--- src/rtl/led_logic_db.sv ---
// Switch-to-LED block: per-channel two-flop synchroniser and debouncer, then a
// runtime-selectable OR/AND/XOR/majority combine into a registered LED and change pulse.
module led_logic_db #(
    parameter int N_SW      = 3,
    parameter int DB_CYCLES = 4
) (
    input  logic            clk,
    input  logic            rst,
    input  logic [N_SW-1:0] sw,
    input  logic [1:0]      mode,
    output logic [N_SW-1:0] sw_db,
    output logic            out,
    output logic            out_chg
);

    localparam int CW = $clog2(DB_CYCLES + 1);
    localparam int PW = $clog2(N_SW + 1);
    localparam logic [CW-1:0] CNT_LAST = CW'(DB_CYCLES - 1);

    typedef enum logic [1:0] {
        MODE_OR  = 2'b00,
        MODE_AND = 2'b01,
        MODE_XOR = 2'b10,
        MODE_MAJ = 2'b11
    } mode_e;

    logic [N_SW-1:0] s1;
    logic [N_SW-1:0] s2;
    logic [CW-1:0]   cnt [N_SW];
    logic [PW-1:0]   pop;
    logic            majority;
    logic            f;

    // NOTE: state registers use non-blocking assignments so every flop samples
    // pre-edge values; blocking here would collapse s1->s2 into a single stage.
    always_ff @(posedge clk or posedge rst) begin
        if (rst) begin
            s1 <= '0;
            s2 <= '0;
        end else begin
            s1 <= sw;
            s2 <= s1;
        end
    end

    // NOTE: the counter array is small and each entry must start at zero for the
    // stable-window count to be correct, so it is reset along with the other state.
    always_ff @(posedge clk or posedge rst) begin
        if (rst) begin
            sw_db <= '0;
            for (int i = 0; i < N_SW; i++) cnt[i] <= '0;
        end else begin
            for (int i = 0; i < N_SW; i++) begin
                if (s2[i] == sw_db[i]) begin
                    cnt[i] <= '0;
                end else if (cnt[i] == CNT_LAST) begin
                    sw_db[i] <= s2[i];
                    cnt[i]   <= '0;
                end else begin
                    cnt[i] <= cnt[i] + CW'(1);
                end
            end
        end
    end

    // NOTE: every combinational output gets a default first so no path infers a latch.
    always_comb begin
        pop = '0;
        for (int i = 0; i < N_SW; i++) pop = pop + PW'(sw_db[i]);
        // Strict 2*pop > N_SW: an even-width tie resolves to 0.
        majority = ({pop, 1'b0} > (PW + 1)'(N_SW));
        f = 1'b0;
        case (mode_e'(mode))
            MODE_OR:  f = |sw_db;
            MODE_AND: f = &sw_db;
            MODE_XOR: f = ^sw_db;
            MODE_MAJ: f = majority;
            default:  f = 1'b0;
        endcase
    end

    always_ff @(posedge clk or posedge rst) begin
        if (rst) begin
            out     <= 1'b0;
            out_chg <= 1'b0;
        end else begin
            out     <= f;
            out_chg <= (f != out);
        end
    end

endmodule

--- config.mk ---
export PLATFORM = asap7
export DESIGN_NAME = led_logic_db
export DESIGN_NICKNAME = d
export VERILOG_FILES = /design/src/rtl/led_logic_db.sv
export SDC_FILE = /design/constraint.sdc
export NUM_CORES = 1
export LEC_CHECK = 0
export BUFFER_PORTS_ARGS = -buffer_cell BUFx2_ASAP7_75t_R
export CORE_MARGIN = 0.5
export CORE_UTILIZATION = 55
export CORNER = BC
export DETAILED_ROUTE_END_ITERATION = 10
export PLACE_DENSITY_LB_ADDON = 0.1
export SYNTH_ARGS = -nofsm -noshare
export SYNTH_HDL_FRONTEND = slang
export SYNTH_SLANG_ARGS = --single-unit
--- constraint.sdc ---
# times in ps, capacitances in fF
create_clock -name clk -period 190 [get_ports clk]
set_input_delay 0 -clock clk [delete_from_list [all_inputs] [get_ports clk]]
set_output_delay 0 -clock clk [all_outputs]
set_load 10 [all_outputs]
--- asap7_excerpts/config.mk ---
# From asap7/config.mk (excerpt)
# The design's config.mk overrides what is set with ?=.
export DONT_USE_CELLS          = *x1p*_ASAP7* *xp*_ASAP7*
export DONT_USE_CELLS          += SDF* ICG*
export IO_PLACER_H             ?= M4
export IO_PLACER_V             ?= M5
export PLACE_DENSITY ?= 0.60
export MIN_ROUTING_LAYER       ?= M2
export MIN_CLK_ROUTING_LAYER   ?= M4
export MAX_ROUTING_LAYER       ?= M7
--- asap7_excerpts/tech.lef ---
# From asap7/lef/asap7_tech_1x_201209.lef (excerpt)
LAYER M2
  TYPE ROUTING ;
  DIRECTION HORIZONTAL ;
  WIDTH 0.018 ;
  PITCH 0.045 0.036 ;
END M2
LAYER M3
  TYPE ROUTING ;
  DIRECTION VERTICAL ;
  PITCH 0.036 ;
  WIDTH 0.018 ;
END M3
LAYER M4
  TYPE ROUTING ;
  DIRECTION HORIZONTAL ;
  PITCH 0.048 ;
  WIDTH 0.024 ;
END M4
LAYER M5
  TYPE ROUTING ;
  DIRECTION VERTICAL ;
  PITCH 0.048 ;
  WIDTH 0.024 ;
END M5
LAYER M6
  TYPE ROUTING ;
  DIRECTION HORIZONTAL ;
  PITCH 0.064 ;
  WIDTH 0.032 ;
END M6
LAYER M7
  TYPE ROUTING ;
  DIRECTION VERTICAL ;
  PITCH 0.064 ;
  WIDTH 0.032 ;
  TYPE ROUTING ;
  DIRECTION VERTICAL ;
END M7
# From asap7/lef/asap7sc7p5t_28_R_1x_220121a.lef (excerpt)
SITE asap7sc7p5t
  CLASS CORE ;
  SIZE 0.054 BY 0.270 ;
END asap7sc7p5t
--- asap7_excerpts/setRC.tcl ---
# From asap7/setRC.tcl (excerpt)
# Resistance in kohm and capacitance in fF, per um of wire. Final timing uses extracted values instead.
set_layer_rc -layer M2 -resistance 4.62311E-02 -capacitance 1.84542E-01
set_layer_rc -layer M3 -resistance 3.63251E-02 -capacitance 1.53955E-01
set_layer_rc -layer M4 -resistance 2.03083E-02 -capacitance 1.89434E-01
set_layer_rc -layer M5 -resistance 1.93005E-02 -capacitance 1.71593E-01
set_layer_rc -layer M6 -resistance 1.18619E-02 -capacitance 1.76146E-01
set_layer_rc -layer M7 -resistance 1.25311E-02 -capacitance 1.47030E-01
set_wire_rc -signal -resistance 3.23151E-02 -capacitance 1.73323E-01
set_wire_rc -clock -resistance 5.13971E-02 -capacitance 1.44549E-01
--- asap7_excerpts/cells.lib ---
/* An excerpt, not the whole library; the values are those that the flow read. Cells: for some kinds
   of gate, the type with the most total area after synthesis of the first run. Some cells of the
   worst setup path after layout of the first run are included. Delay tables are given for some arcs
   of that path. Where several tables fit an arc's edges, the slowest sets its delay; tables that
   set no delay on this path are left out. Further tables are examples, with their first few index
   points only. Units and nominal conditions, the same in each file, are given once. Other cells,
   attributes and tables are omitted. */
/* asap7/lib/NLDM/asap7sc7p5t_AO_RVT_FF_nldm_211120.lib.gz */
library (asap7sc7p5t_AO_RVT_FF_nldm_211120) {
  delay_model : table_lookup;
  capacitive_load_unit (1,ff);
  leakage_power_unit : "1pW";
  time_unit : "1ps";
  voltage_unit : "1V";
  input_threshold_pct_fall : 50;
  input_threshold_pct_rise : 50;
  nom_temperature : 0;
  nom_voltage : 0.77;
  output_threshold_pct_fall : 50;
  output_threshold_pct_rise : 50;
  slew_lower_threshold_pct_fall : 10;
  slew_lower_threshold_pct_rise : 10;
  slew_upper_threshold_pct_fall : 90;
  slew_upper_threshold_pct_rise : 90;
  operating_conditions (PVT_0P77V_0C) {
    process : 1;
    temperature : 0;
    voltage : 0.77;
  }
  lu_table_template (delay_template_7x7_x1) {
    variable_1 : input_net_transition;
    variable_2 : total_output_net_capacitance;
  }
  cell (AO21x1_ASAP7_75t_R) {
    area : 0.08748;
    pin (Y) {
      direction : output;
      function : "(A1 * A2) + (B)";
      timing () {
        related_pin : "B";
        timing_sense : positive_unate;
        timing_type : combinational;
        when : "(!A1 * A2)";
        cell_fall (delay_template_7x7_x1) {
          index_1 ("5, 10, 20, 40, 80, 160, 320");
          index_2 ("0.72, 1.44, 2.88, 5.76, 11.52, 23.04, 46.08");
          values ( \
            "14.9859, 17.1689, 20.9613, 27.8794, 41.2786, 67.9014, 121.083", \
            "16.1007, 18.2854, 22.0666, 28.9953, 42.4014, 69.0261, 122.209", \
            "18.1893, 20.3957, 24.1997, 31.1317, 44.5267, 71.1549, 124.335", \
            "21.4145, 23.7052, 27.5874, 34.5734, 48.0512, 74.688, 127.859", \
            "26.231, 28.6314, 32.6428, 39.769, 53.2913, 80.0352, 133.199", \
            "33.7709, 36.3984, 40.5847, 47.8101, 61.3779, 88.0961, 141.433", \
            "45.2899, 48.1824, 52.787, 60.49, 74.245, 101.124, 154.347" \
          );
        }
      }
    }
    pin (A1) {
      direction : input;
      capacitance : 0.620008;
    }
    pin (A2) {
      direction : input;
      capacitance : 0.634173;
    }
    pin (B) {
      direction : input;
      capacitance : 0.634463;
    }
  }
}
/* asap7/lib/NLDM/asap7sc7p5t_INVBUF_RVT_FF_nldm_220122.lib.gz */
library (asap7sc7p5t_INVBUF_RVT_FF_nldm_211120) {
  lu_table_template (delay_template_7x7_x1) {
    variable_1 : input_net_transition;
    variable_2 : total_output_net_capacitance;
  }
  cell (INVx1_ASAP7_75t_R) {
    area : 0.04374;
    leakage_power () {
      value : 32.6162;
    }
    pin (Y) {
      direction : output;
      function : "!A";
    }
    pin (A) {
      direction : input;
      capacitance : 0.683716;
    }
  }
  cell (INVx2_ASAP7_75t_R) {
    area : 0.05832;
    pin (Y) {
      direction : output;
      function : "!A";
      timing () {
        related_pin : "A";
        timing_sense : negative_unate;
        timing_type : combinational;
        cell_rise (delay_template_7x7_x1) {
          index_1 ("5, 10, 20, 40, 80, 160, 320");
          index_2 ("1.44, 2.88, 5.76, 11.52, 23.04, 46.08, 92.16");
          values ( \
            "4.89116, 6.83512, 10.7036, 18.2808, 33.4802, 63.7118, 124.294", \
            "6.27745, 8.52927, 12.3304, 19.9639, 35.1223, 65.3697, 125.889", \
            "8.25895, 11.2629, 15.8389, 23.4689, 38.5453, 68.7406, 129.233", \
            "10.978, 14.9511, 21.1601, 30.3434, 45.7047, 75.9444, 136.188", \
            "14.7425, 20.1642, 28.4331, 40.8575, 59.4439, 89.9515, 150.031", \
            "20.3441, 27.3995, 38.5863, 55.3843, 80.322, 117.479, 178.268", \
            "28.7247, 38.2065, 52.6754, 75.2637, 109.333, 159.068, 234.122" \
          );
        }
      }
    }
    pin (A) {
      direction : input;
      capacitance : 1.32045;
    }
  }
}
/* asap7/lib/NLDM/asap7sc7p5t_SIMPLE_RVT_FF_nldm_211120.lib.gz */
library (asap7sc7p5t_SIMPLE_RVT_FF_nldm_250407) {
  lu_table_template (delay_template_7x7) {
    variable_1 : input_net_transition;
    variable_2 : total_output_net_capacitance;
  }
  power_lut_template (power_template_7x7) {
    variable_1 : input_transition_time;
    variable_2 : total_output_net_capacitance;
  }
  cell (FAx1_ASAP7_75t_R) {
    area : 0.20412;
    pin (CON) {
      direction : output;
      function : "(!A * !B) + (!A * !CI) + (!B * !CI)";
      timing () {
        related_pin : "CI";
        timing_sense : negative_unate;
        timing_type : combinational;
        when : "(A * !B)";
        cell_fall (delay_template_7x7) {
          index_1 ("5, 10, 20, 40, 80, 160, 320");
          index_2 ("0.72, 1.44, 2.88, 5.76, 11.52, 23.04, 46.08");
          values ( \
            "10.9892, 14.0294, 19.9788, 31.7355, 55.1373, 101.879, 195.346", \
            "12.4386, 15.5025, 21.48, 33.2613, 56.6808, 103.44, 196.913", \
            "15.3452, 18.5059, 24.4997, 36.3204, 59.7828, 106.553, 200.036", \
            "19.2568, 23.4233, 30.4684, 42.4802, 65.9482, 112.765, 206.252", \
            "24.2047, 29.6151, 38.8998, 53.9053, 78.3794, 125.249, 218.742", \
            "30.1801, 37.2975, 49.3791, 69.267, 100.411, 150.234, 243.798", \
            "37.2115, 46.3424, 62.2412, 88.3059, 129.615, 193.806, 293.949" \
          );
        }
      }
    }
    pin (SN) {
      direction : output;
      function : "(A * B * !CI) + (A * !B * CI) + (!A * B * CI) + (!A * !B * !CI)";
    }
    pin (A) {
      direction : input;
      capacitance : 2.04328;
    }
    pin (B) {
      direction : input;
      capacitance : 2.24198;
    }
    pin (CI) {
      direction : input;
      capacitance : 1.65129;
    }
  }
  cell (XOR2x2_ASAP7_75t_R) {
    area : 0.16038;
    cell_leakage_power : 157.72;
    leakage_power () {
      value : 157.72;
    }
    pin (Y) {
      direction : output;
      function : "(A * !B) + (!A * B)";
      internal_power () {
        related_pin : "B";
        rise_power (power_template_7x7) {
          index_1 ("5, 10, 20");
          index_2 ("1.44, 2.88, 5.76");
          values ( \
            "1.3127, 1.32641, 1.34903", \
            "1.30027, 1.31675, 1.33465", \
            "1.29323, 1.30869, 1.32874" \
          );
        }
      }
    }
    pin (A) {
      direction : input;
      capacitance : 0.995826;
    }
    pin (B) {
      direction : input;
      capacitance : 1.08174;
    }
  }
}
/* asap7/lib/NLDM/asap7sc7p5t_SEQ_RVT_FF_nldm_220123.lib */
library (asap7sc7p5t_SEQ_RVT_FF_nldm_220123) {
  power_lut_template (passive_power_template_7x1) {
    variable_1 : input_transition_time;
  }
  cell (DFFASRHQNx1_ASAP7_75t_R) {
    area : 0.37908;
    leakage_power () {
      value : 190.671;
    }
    pin (QN) {
      direction : output;
      function : "IQN";
    }
    pin (CLK) {
      direction : input;
      capacitance : 0.503152;
      internal_power () {
        when : "(!D * !RESETN * !SETN * !QN)";
        rise_power (passive_power_template_7x1) {
          index_1 ("5, 10");
          values ( \
            "0.3345, 0.32966" \
          );
        }
      }
    }
    pin (D) {
      direction : input;
      capacitance : 0.623429;
    }
    pin (RESETN) {
      direction : input;
      capacitance : 0.802909;
    }
    pin (SETN) {
      direction : input;
      capacitance : 1.16446;
    }
    ff (IQN,IQNN) {
      clear : "!SETN";
      clocked_on : "CLK";
      next_state : "!D";
      preset : "!RESETN";
    }
  }
}
Yosys cells after proc, flatten, opt, wreduce, memory -nomap -nowiden
Index checks and enable logic that the tools add are counted.
{ "totals": {"wordCells": 43, "ram_bits": 0, "register_bits": 20, "n_memories": 0, "latch_bits": 0, "rom_bits": 0} }
{ "classes": {"addsub": 5, "n_mul": 0, "n_reduce_logical": 7, "eq_ne": 10, "mux": 7, "n_div": 0, "bitwise_logic": 3, "order_cmp": 1, "shifts": 0} }
{ "op_table": {"columns": ["operator", "count"], "rows": [
  ["$mux W3", 6],
  ["$add A3 B1 Y3 const B", 3],
  ["$eq A3 B2 Y1 const B", 3],
  ["$reduce_and A2 Y1", 3],
  ["$eq A2 B2 Y1 const B", 2],
  ["$pmux W1 S4", 1],
  ["$eq A1 B1 Y1", 3],
  ["$gt A3 B2 Y1 const B", 1],
  ["$not A1 Y1", 3],
  ["$reduce_and A3 Y1", 1],
  ["$reduce_or A3 Y1", 1],
  ["$reduce_xor A3 Y1", 1],
  ["$add A1 B1 Y2", 1],
  ["$add A2 B1 Y2", 1],
  ["$eq A2 B1 Y1 const B", 1],
  ["$logic_not A2 Y1", 1],
  ["$ne A1 B1 Y1", 1]
]} }

Longest topological paths before layout
Gate-level depths: netlist of the first run.
{ "depth": {"ltp_word": 5, "mapped_depth": 6} }

Worst setup path before layout of the first run
Ideal clock, no wire load.
{ "synth_timing": {"path_type": "register to register", "startpoint": "register sw_db[1]", "endpoint": "register out_chg", "n_path_buf": 0, "path_slack_ps": -12.9, "arrival_ps": 187.6, "stages_incl_launch_ff": 6, "required_ps": 174.7, "setup_time_ps": 15.3, "cell_sequence": "DFFASRHQNx1 -> INVx1 -> FAx1 -> AO21x1 -> AOI21x1 -> XNOR2x1"} }
{ "synth_between": {"elab_chain_cells": 5} }
{ "synth_lines": {"columns": ["item", "line_no", "source"], "rows": [
  ["start: declaration", "11", "output logic [N_SW-1:0] sw_db,"],
  ["start signal: indexed assignment", "57", "sw_db[i] <= s2[i];"],
  ["$add A1 B1 Y2", "69", "for (int i = 0; i < N_SW; i++) pop = pop + PW'(sw_db[i]);"],
  ["$add A2 B1 Y2", "69", null],
  ["$gt A3 B2 Y1", "71", "majority = ({pop, 1'b0} > (PW + 1)'(N_SW));"],
  ["$pmux W1 S4 *", "73", "case (mode_e'(mode))"],
  ["net f", "32", "logic f;"],
  ["$ne A1 B1 Y1 *", "88", "out_chg <= (f != out);"],
  ["end signal: assignment", "88", null],
  ["end: declaration", "13", "output logic out_chg"]
]} }
Mark *: on every way through the listed nets, which the timed path passes. The rest lies on a longest branch.
A chain may end at the register's enable or synchronous reset.

Worst setup path in the final report of the first run
{ "layout_timing": {"startpoint": "register sw_db[2]", "endpoint": "register out_chg"} }
{ "layout_between": {"elab_chain_cells": 4} }
{ "layout_lines": {"columns": ["item", "line_no"], "rows": [
  ["$add A2 B1 Y2", "69"],
  ["$gt A3 B2 Y1", "71"],
  ["$pmux W1 S4 *", "73"],
  ["net f", "32"],
  ["$ne A1 B1 Y1 *", "88"]
]} }
Marks and branches as above.

Cells and area after synthesis of the first run, for the excerpt's cell types
{ "synth_cell_usage": {"columns": ["cell", "count", "area_um2"], "rows": [
  ["DFFASRHQNx1", 20, 7.582],
  ["XOR2x2", 6, 0.962],
  ["INVx1", 17, 0.744],
  ["FAx1", 1, 0.204],
  ["AO21x1", 2, 0.175],
  ["other types (8)", 24, 2.391],
  ["all cells", 70, 12.058]
]} }

Cell delays on the worst setup path of the routed design of the first run
With extracted wires. A load is pins plus wire; the timer also models wire resistance, so a delay can differ from the table's value at that load.
{ "layout_launch": {"path_type": "register to register", "launch_clk_at_ps": 32.9} }
{ "layout_arcs": {"columns": ["cell", "pins", "edges", "wire_delay_in_ps", "input_transition_ps", "fanout", "load_fF", "arc_delay_ps"], "rows": [
  ["DFFASRHQNx1", "CLK -> QN", "rise -> fall", 0.0, 23.5, 4, 4.29, 56.4],
  ["INVx2", "A -> Y", "fall -> rise", 0.3, 35.3, 2, 2.39, 12.7],
  ["FAx1", "CI -> CON", "rise -> fall", 0.2, 15.6, 1, 0.71, 14.0],
  ["AND2x2", "A -> Y", "fall -> fall", 0.1, 18.6, 1, 0.78, 18.3],
  ["AO21x1", "B -> Y", "fall -> fall", 0.1, 5.8, 1, 1.18, 16.5],
  ["AOI21x1", "A2 -> Y", "fall -> rise", 0.1, 9.6, 2, 2.43, 13.0],
  ["XNOR2x1", "B -> Y", "rise -> rise", 0.2, 19.8, 1, 0.74, 17.0]
]} }
{ "layout_capture": {"arrival_ps": 181.8, "required_ps": 212.1, "path_slack_ps": 30.3} }

==> results of run 1 <==
worst register-to-register path, stage by stage (launching register included):
cell and delay (ps):
DFFASRHQNx1 56, INVx2 13, FAx1 14, AND2x2 18, AO21x1 17, AOI21x1 13, XNOR2x1 17
final cells by class:
type / count / share of cell area
Sequential cell: 20 / 0.4606
Multi-Input combinational cell: 32 / 0.2241
Timing Repair Buffer: 29 / 0.1302
Tap cell: 34 / 0.06023
Tie cell: 20 / 0.05314
Inverter: 17 / 0.04783
Clock buffer: 4 / 0.02391
Yosys cell counts (all sizes together):
| library cell | count |
|---|---|
| AOI21 | 4 |
| NOR2 | 3 |
| AO21 | 2 |
| DFFASRHQN | 20 |
| OA21 | 1 |
| AND2 | 7 |
| OR3 | 3 |
| XOR2 | 6 |
| TIEHI | 1 |
| INV | 17 |
| OA211 | 4 |
| FA | 1 |
| XNOR2 | 1 |
routing by layer:
| layer | GRT usage | wire (µm) | vias up | part of all wire |
|---|---|---|---|---|
| M3 | 0.1413 | 78 | 28 | 0.51 |
| M2 | 0.1571 | 56 | 394 | 0.37 |
| M5 | 0.03120 | 2 | 0 | 0.013 |
| M4 | 0.02594 | 14 | 4 | 0.092 |
| M6 | 0 | 0 | 0 | 0 |
| M1 | - | - | 290 | - |
| M7 | 0 | 0 | - | 0 |
power groups by stage:
stage / Sequential [µW] / Clock, µW / Combinational [µW]
after floorplan: 246 / 0 / 246
after global placement: 240 / 0 / 301
after detailed placement: 241 / 0 / 304
after CTS: 236 / 92.9 / 316
after global routing: 239 / 97.2 / 327
final: 235 / 92.9 / 315
sequential cells by signal, indices dropped and copies added (netlist names):
name,cells
cnt,9
s1,3
s2,3
sw_db,3
out,1
out_chg,1
cell families (layout without fill, tap and decap cells):
group                    after synthesis  count (layout)  share of synthesized area
buffers and inverters                 17              50                    0.06167
XOR/XNOR                               7               7                    0.09432
AO/OA/AOI/OAI                         11              11                     0.1004
adder cells (fa/ha/maj)                1               1                    0.01693
other                                  1              20                   0.003628
flip-flops                            20              20                     0.6288
AND/OR/NAND/NOR                       13              13                    0.09432
worst max path at each step:
stage / slack (ps) / to
final: 30 / out_chg
after global routing: 23 / out_chg
after CTS: 29 / out_chg
after detailed placement: 32 / out_chg
after global placement: 34 / out_chg
after floorplan: 8 / out_chg
per-stage QoR:
step           cell area, µm²  setup WS, ps
3_3_place_gp            14.90         34.12
2_1_floorplan           12.93         7.503
3_5_place_dp            14.90         32.13
6_report                16.46         30.34
4_1_cts                 16.46         29.30
5_1_grt                 16.46         23.05
==> metrics.md, run 1 <==
| Metric | Value |
|---|---|
| Outcome | complete, no violations |
| Post-CTS sizing | 0 |
| DRT iter0 DRCs | 20 |
| Clk buf depth | 2 |
| Clk pwr share | 0.144 |
| Startpoint types | register |
| Final Non-Filler Cells | 156 |
| Setup_tns | 0 ps |
| Logic pwr share | 0.490 |
| Die Y | 5.682 µm |
| Crit path from | sw_db[2] |
| TritonRoute pass-1 iters | 2 |
| RSZ-0062 raised after global routing | false |
| Largest net degree at the start of global routing | 21 |
| Detailed-route DRC error count | 0 |
| IO Port Bufs | 11 |
| Max-slew headroom | 0.6293 |
| Hold WS | 0.06365 ps |
| Hold-critical path depth | 5 |
| Skew final | 2.723 ps |
| CP required | 212 ps |
| Post-synthesis sequential area ratio | 0.6288 |
| Filler cells | 100 |
| Highest clock rate | 6263 MHz |
| First-pass GRT wire length | 260 µm |
| Power Internal | 392.0 µW |
| Die width | 5.682 µm |
| Via count of the routed design | 716 |
| Vias per cell | 4.590 |
| Worst path cell trace | INVx2 -> FAx1 -> AND2x2 -> AO21x1 -> AOI21x1 -> XNOR2x1 |
| Synth top area share | 0.6288 |
| Reg2Reg Launch Point | sw_db[2] |
| Clock Latency Late Sink | 34 ps |
| Syn. warnings | 1 |
| FF+latch area | 7.582 µm² |
| Routed len/inst | 0.9744 µm |
| Final ANT Viol Nets | 0 |
| Worst-path clk slew | 26 ps |
| Placed cells | 136 |
| Total setup buffers inserted after CTS | 0 |
| Finished Core Util | 0.7813 |
| Hold Path End | out_chg |
| Reg2reg path depth | 6 |
| HP Class | in -> reg |
| Most frequent cells in the layout | 30 x BUFx2, 20 x DFFASRHQNx1, 20 x TIEHIx1 |
| CTS Buf Count | 3 |
| Kind of cell adding the most delay to the critical path | flip-flops |
| Crit path largest cell delay | 56 ps |
| Pwr/cell area | 39100 mW/mm² |
| RePlAce Congestion | 0.4875 |
| Final setup vio count | 0 |
| CP Depth | 6 |
| Register bit count reported by yosys | 20 |
| Gr ovfl total | 0 |
| Worst-Margin Slew | 118.6 ps |
| HP Start | mode[0] |
| Net Sw Frac | 0.3908 |
| Layout overhead on the synthesized area | 36.51% |
| # hold bufs at CTS | 16 |
| Max H-tree Level | 1 |
| Hold Violations, Final | 0 |
| Synth unique cells | 13 |
| Crit path kind | reg -> reg |
| Nets | 131 |
| Max_cap viols | 0 |
| Post-route minimum period | 159.7 ps |
| VDD IR max | 15.61 mV |
| Area leader, netlist | DFFASRHQNx1 |
| FP Rows | 17 |
| Critical R2R Capture | out_chg |
| Layout cell share with drive strength beyond 1 | 0.4426 |
| Fin. max-slew vios | 0 |
| # IOs | 12 |
| Clock Tree Root | BUFx2 |
| Synthesized instance count | 70 |
| DP Wirelength | 107.3 µm |
| Slowest CP cell | DFFASRHQNx1 |
| Static leakage | 0.007203 µW |
| Synth Cell Area | 12.06 µm² |
| Diodes inserted | 0 |
| CP endpoint kind | register |
| Most common cell after layout, fill and taps aside | BUFx2 |
| Top cells by area, synth | DFFASRHQNx1 63%, XOR2x2 8.0%, INVx1 6.2% |
| CP arrival | 182 ps |
| Sink Count | 20 |
| Routed WL | 152 µm |
| Power, Total | 643.5 µW |
| Global Route Usage Sum | 0.07156 |
| Final period util | 0.8403 |
| Die ar. | 32.29 µm² |
| Core footprint | 21.07 µm² |
| Seq pwr share | 0.366 |
| TritonCTS clock tree | done |
| CP Max Fanout | 4 |
| Mapped Avg Cell Area | 0.1723 µm² |
| Reg-to-reg slack, setup | 30 ps |
| Area of the multi-input gates | 3.689 µm² |
| CP bufs+invs | 1 |
| Starting Density | 0.5723 |
| Vias in the first global route | 646 |
| Switching pwr | 251.5 µW |
Note: power is estimated with default switching activity, not from simulation.
==> run 2: changes to the inputs <==
==> constraint.sdc (replaced) <==
# times in ps, capacitances in fF
create_clock -name clk -period 155 [get_ports clk]
set_input_delay 0 -clock clk [delete_from_list [all_inputs] [get_ports clk]]
set_output_delay 0 -clock clk [all_outputs]
set_load 10 [all_outputs]
==> run 2 against run 1 <==
Against the previous run: the run now ends with negative setup slack unresolved; hold slack improved by 1.8 ps; flip-flop and latch count did not move; final cell count increased by 0.64%; sequential power up 23%; combinational power up 28%; die area did not move; wire length is 1.3% higher; worst setup slack got worse by 33 ps; critical path type unchanged; critical endpoint unchanged; largest cell class unchanged; highest routed layer unchanged.
==> metrics.md, run 2 (same netlist as run 1, synthesis figures left out) <==
| Metric | Value |
|---|---|
| Largest Register | cnt |
| Reg2reg path depth | 5 |
| # IOs | 12 |
| Detailed-route DRC error count | 0 |
| Clock Latency Late Sink | 34 ps |
| Gr ovfl total | 0 |
| Hold Violations, Final | 0 |
| Most common cell after layout, fill and taps aside | BUFx2 |
| Vias in the first global route | 647 |
| Core footprint | 21.07 µm² |
| Violated checks | negative setup slack |
| Post-CTS sizing | 0 |
| Critical R2R Capture | out_chg |
| RePlAce Congestion | 0.5044 |
| Die width | 5.682 µm |
| Fin. max-slew vios | 0 |
| Sink Count | 20 |
| Max_cap viols | 0 |
| Skew final | 2.389 ps |
| VDD IR max | 23.37 mV |
| Min setup slack post-route | -2.245 ps |
| Max H-tree Level | 1 |
| First-pass GRT wire length | 265 µm |
| Slowest CP cell | DFFASRHQNx1 |
| Routed WL | 154 µm |
| Layout cell share with drive strength beyond 1 | 0.4472 |
| Final ANT Viol Nets | 0 |
| Reg-to-reg slack, setup | -2 ps |
| Crit path largest cell delay | 54 ps |
| Highest clock rate | 6360 MHz |
| Hold WS | 1.841 ps |
| TritonCTS clock tree | done |
| Worst path cell trace | INVx3 -> FAx1 -> AO21x1 -> AOI21x1 -> XNOR2x1 |
| Kind of cell adding the most delay to the critical path | flip-flops |
| Crit path from | sw_db[0] |
| TritonRoute pass-1 iters | 2 |
| Post-route minimum period | 157.2 ps |
| Nets | 132 |
| Crit path kind | reg -> reg |
| HP Class | in -> async |
| Vias per cell | 4.510 |
| Largest net degree at the start of global routing | 21 |
| Largest register FFs | 9 |
| CP required | 176 ps |
| DP Wirelength | 102.2 µm |
| DRT iter0 DRCs | 24 |
| Starting Density | 0.5723 |
| RSZ-0062 raised after global routing | true |
| Worst-path clk slew | 24 ps |
| CP endpoint kind | register |
| Die ar. | 32.29 µm² |
| Final setup vio count | 2 |
| Worst Setup EP | out_chg |
| Startpoint types | register |
| Final period util | 1.014 |
| Static leakage | 0.007369 µW |
| CP Depth | 5 |
| Layout overhead on the synthesized area | 37.96% |
| Finished Core Util | 0.7896 |
| Worst-Margin Slew | 117.9 ps |
| Final Non-Filler Cells | 157 |
| Max-slew headroom | 0.6317 |
| Clk buf depth | 2 |
| CP Max Fanout | 2 |
| Die Y | 5.682 µm |
| Diodes inserted | 0 |
| Clock Tree Root | BUFx2 |
| CTS Buf Count | 3 |
| Pwr/cell area | 48520 mW/mm² |
| Global Route Usage Sum | 0.07315 |
| Via count of the routed design | 708 |
| FP Rows | 17 |
| Most frequent cells in the layout | 30 x BUFx2, 20 x DFFASRHQNx1, 20 x TIEHIx1 |
| CP arrival | 178 ps |
| Outcome | finished with violations |
| Reg2Reg Launch Point | sw_db[0] |
| Routed len/inst | 0.9809 µm |
| Placed cells | 137 |
| IO Port Bufs | 11 |
| CP bufs+invs | 1 |
-- run 2: metrics by stage --
stage               setup TNS, ps  worst slack (ps)  cell area [µm²]  total power, µW
floorplan                  -28.37            -22.29            12.96            606.8
global placement                0             2.945            15.08            680.1
detailed placement              0            0.4810            15.08            684.2
CTS                        -1.188            -1.188            16.64            808.6
global route               -9.874            -6.009            16.64            832.1
finish                     -2.637            -2.245            16.64            807.2
-- run 2: layer usage --
metal | vias up | wire (µm) | global-route usage
M6 | 0 | 0 | 0
M7 | - | 0 | 0
M3 | 28 | 80 | 0.1402
M1 | 291 | - | -
M5 | 0 | 6 | 0.04160
M4 | 7 | 12 | 0.02161
M2 | 382 | 54 | 0.1620
-- run 2: worst min path at each step --
| stage | start | to | slack (ps) | cells after the start |
|---|---|---|---|---|
| final | rst | cnt[0] | 2 | 3 |
| after global routing | mode[0] | out_chg | 3 | 5 |
| after CTS | mode[0] | out_chg | 2 | 5 |
| after detailed placement | sw[1] | s1[1] | 1 | 1 |
| after global placement | sw[2] | s1[2] | 1 | 1 |
| after floorplan | sw[0] | s1[0] | -10 | 0 |
-- run 2: area by class of cell --
| cell class | instances | area [µm²] |
|---|---|---|
| sequential | 20 | 7.582 |
| multi-input combinational | 32 | 3.689 |
| tie | 20 | 0.8748 |
| tap | 34 | 0.9914 |
| fill | 107 | 4.432 |
| timing repair buffer | 30 | 2.289 |
| clock buffer | 4 | 0.3937 |
| inverter | 17 | 0.8165 |
-- run 2: tightest hold or removal path: stages --
cell and delay [ps]:
BUFx2 10, BUFx2 12, INVx1 45
-- run 2: where the power goes --
part | total [µW] | switching (µW) | internal, µW
combinational | 404 | 207 | 197
sequential | 290 | 49.6 | 241
clock | 113 | 58.1 | 55.3
total | 807 | 315 | 493
-- run 2: timing repair --
action	4_1_cts	5_1_grt
gates cloned	0	0
hold endpoints to repair	25	0
pin swaps	2	0
setup endpoints to repair	1	2
setup buffers	0	0
hold buffers	16	0
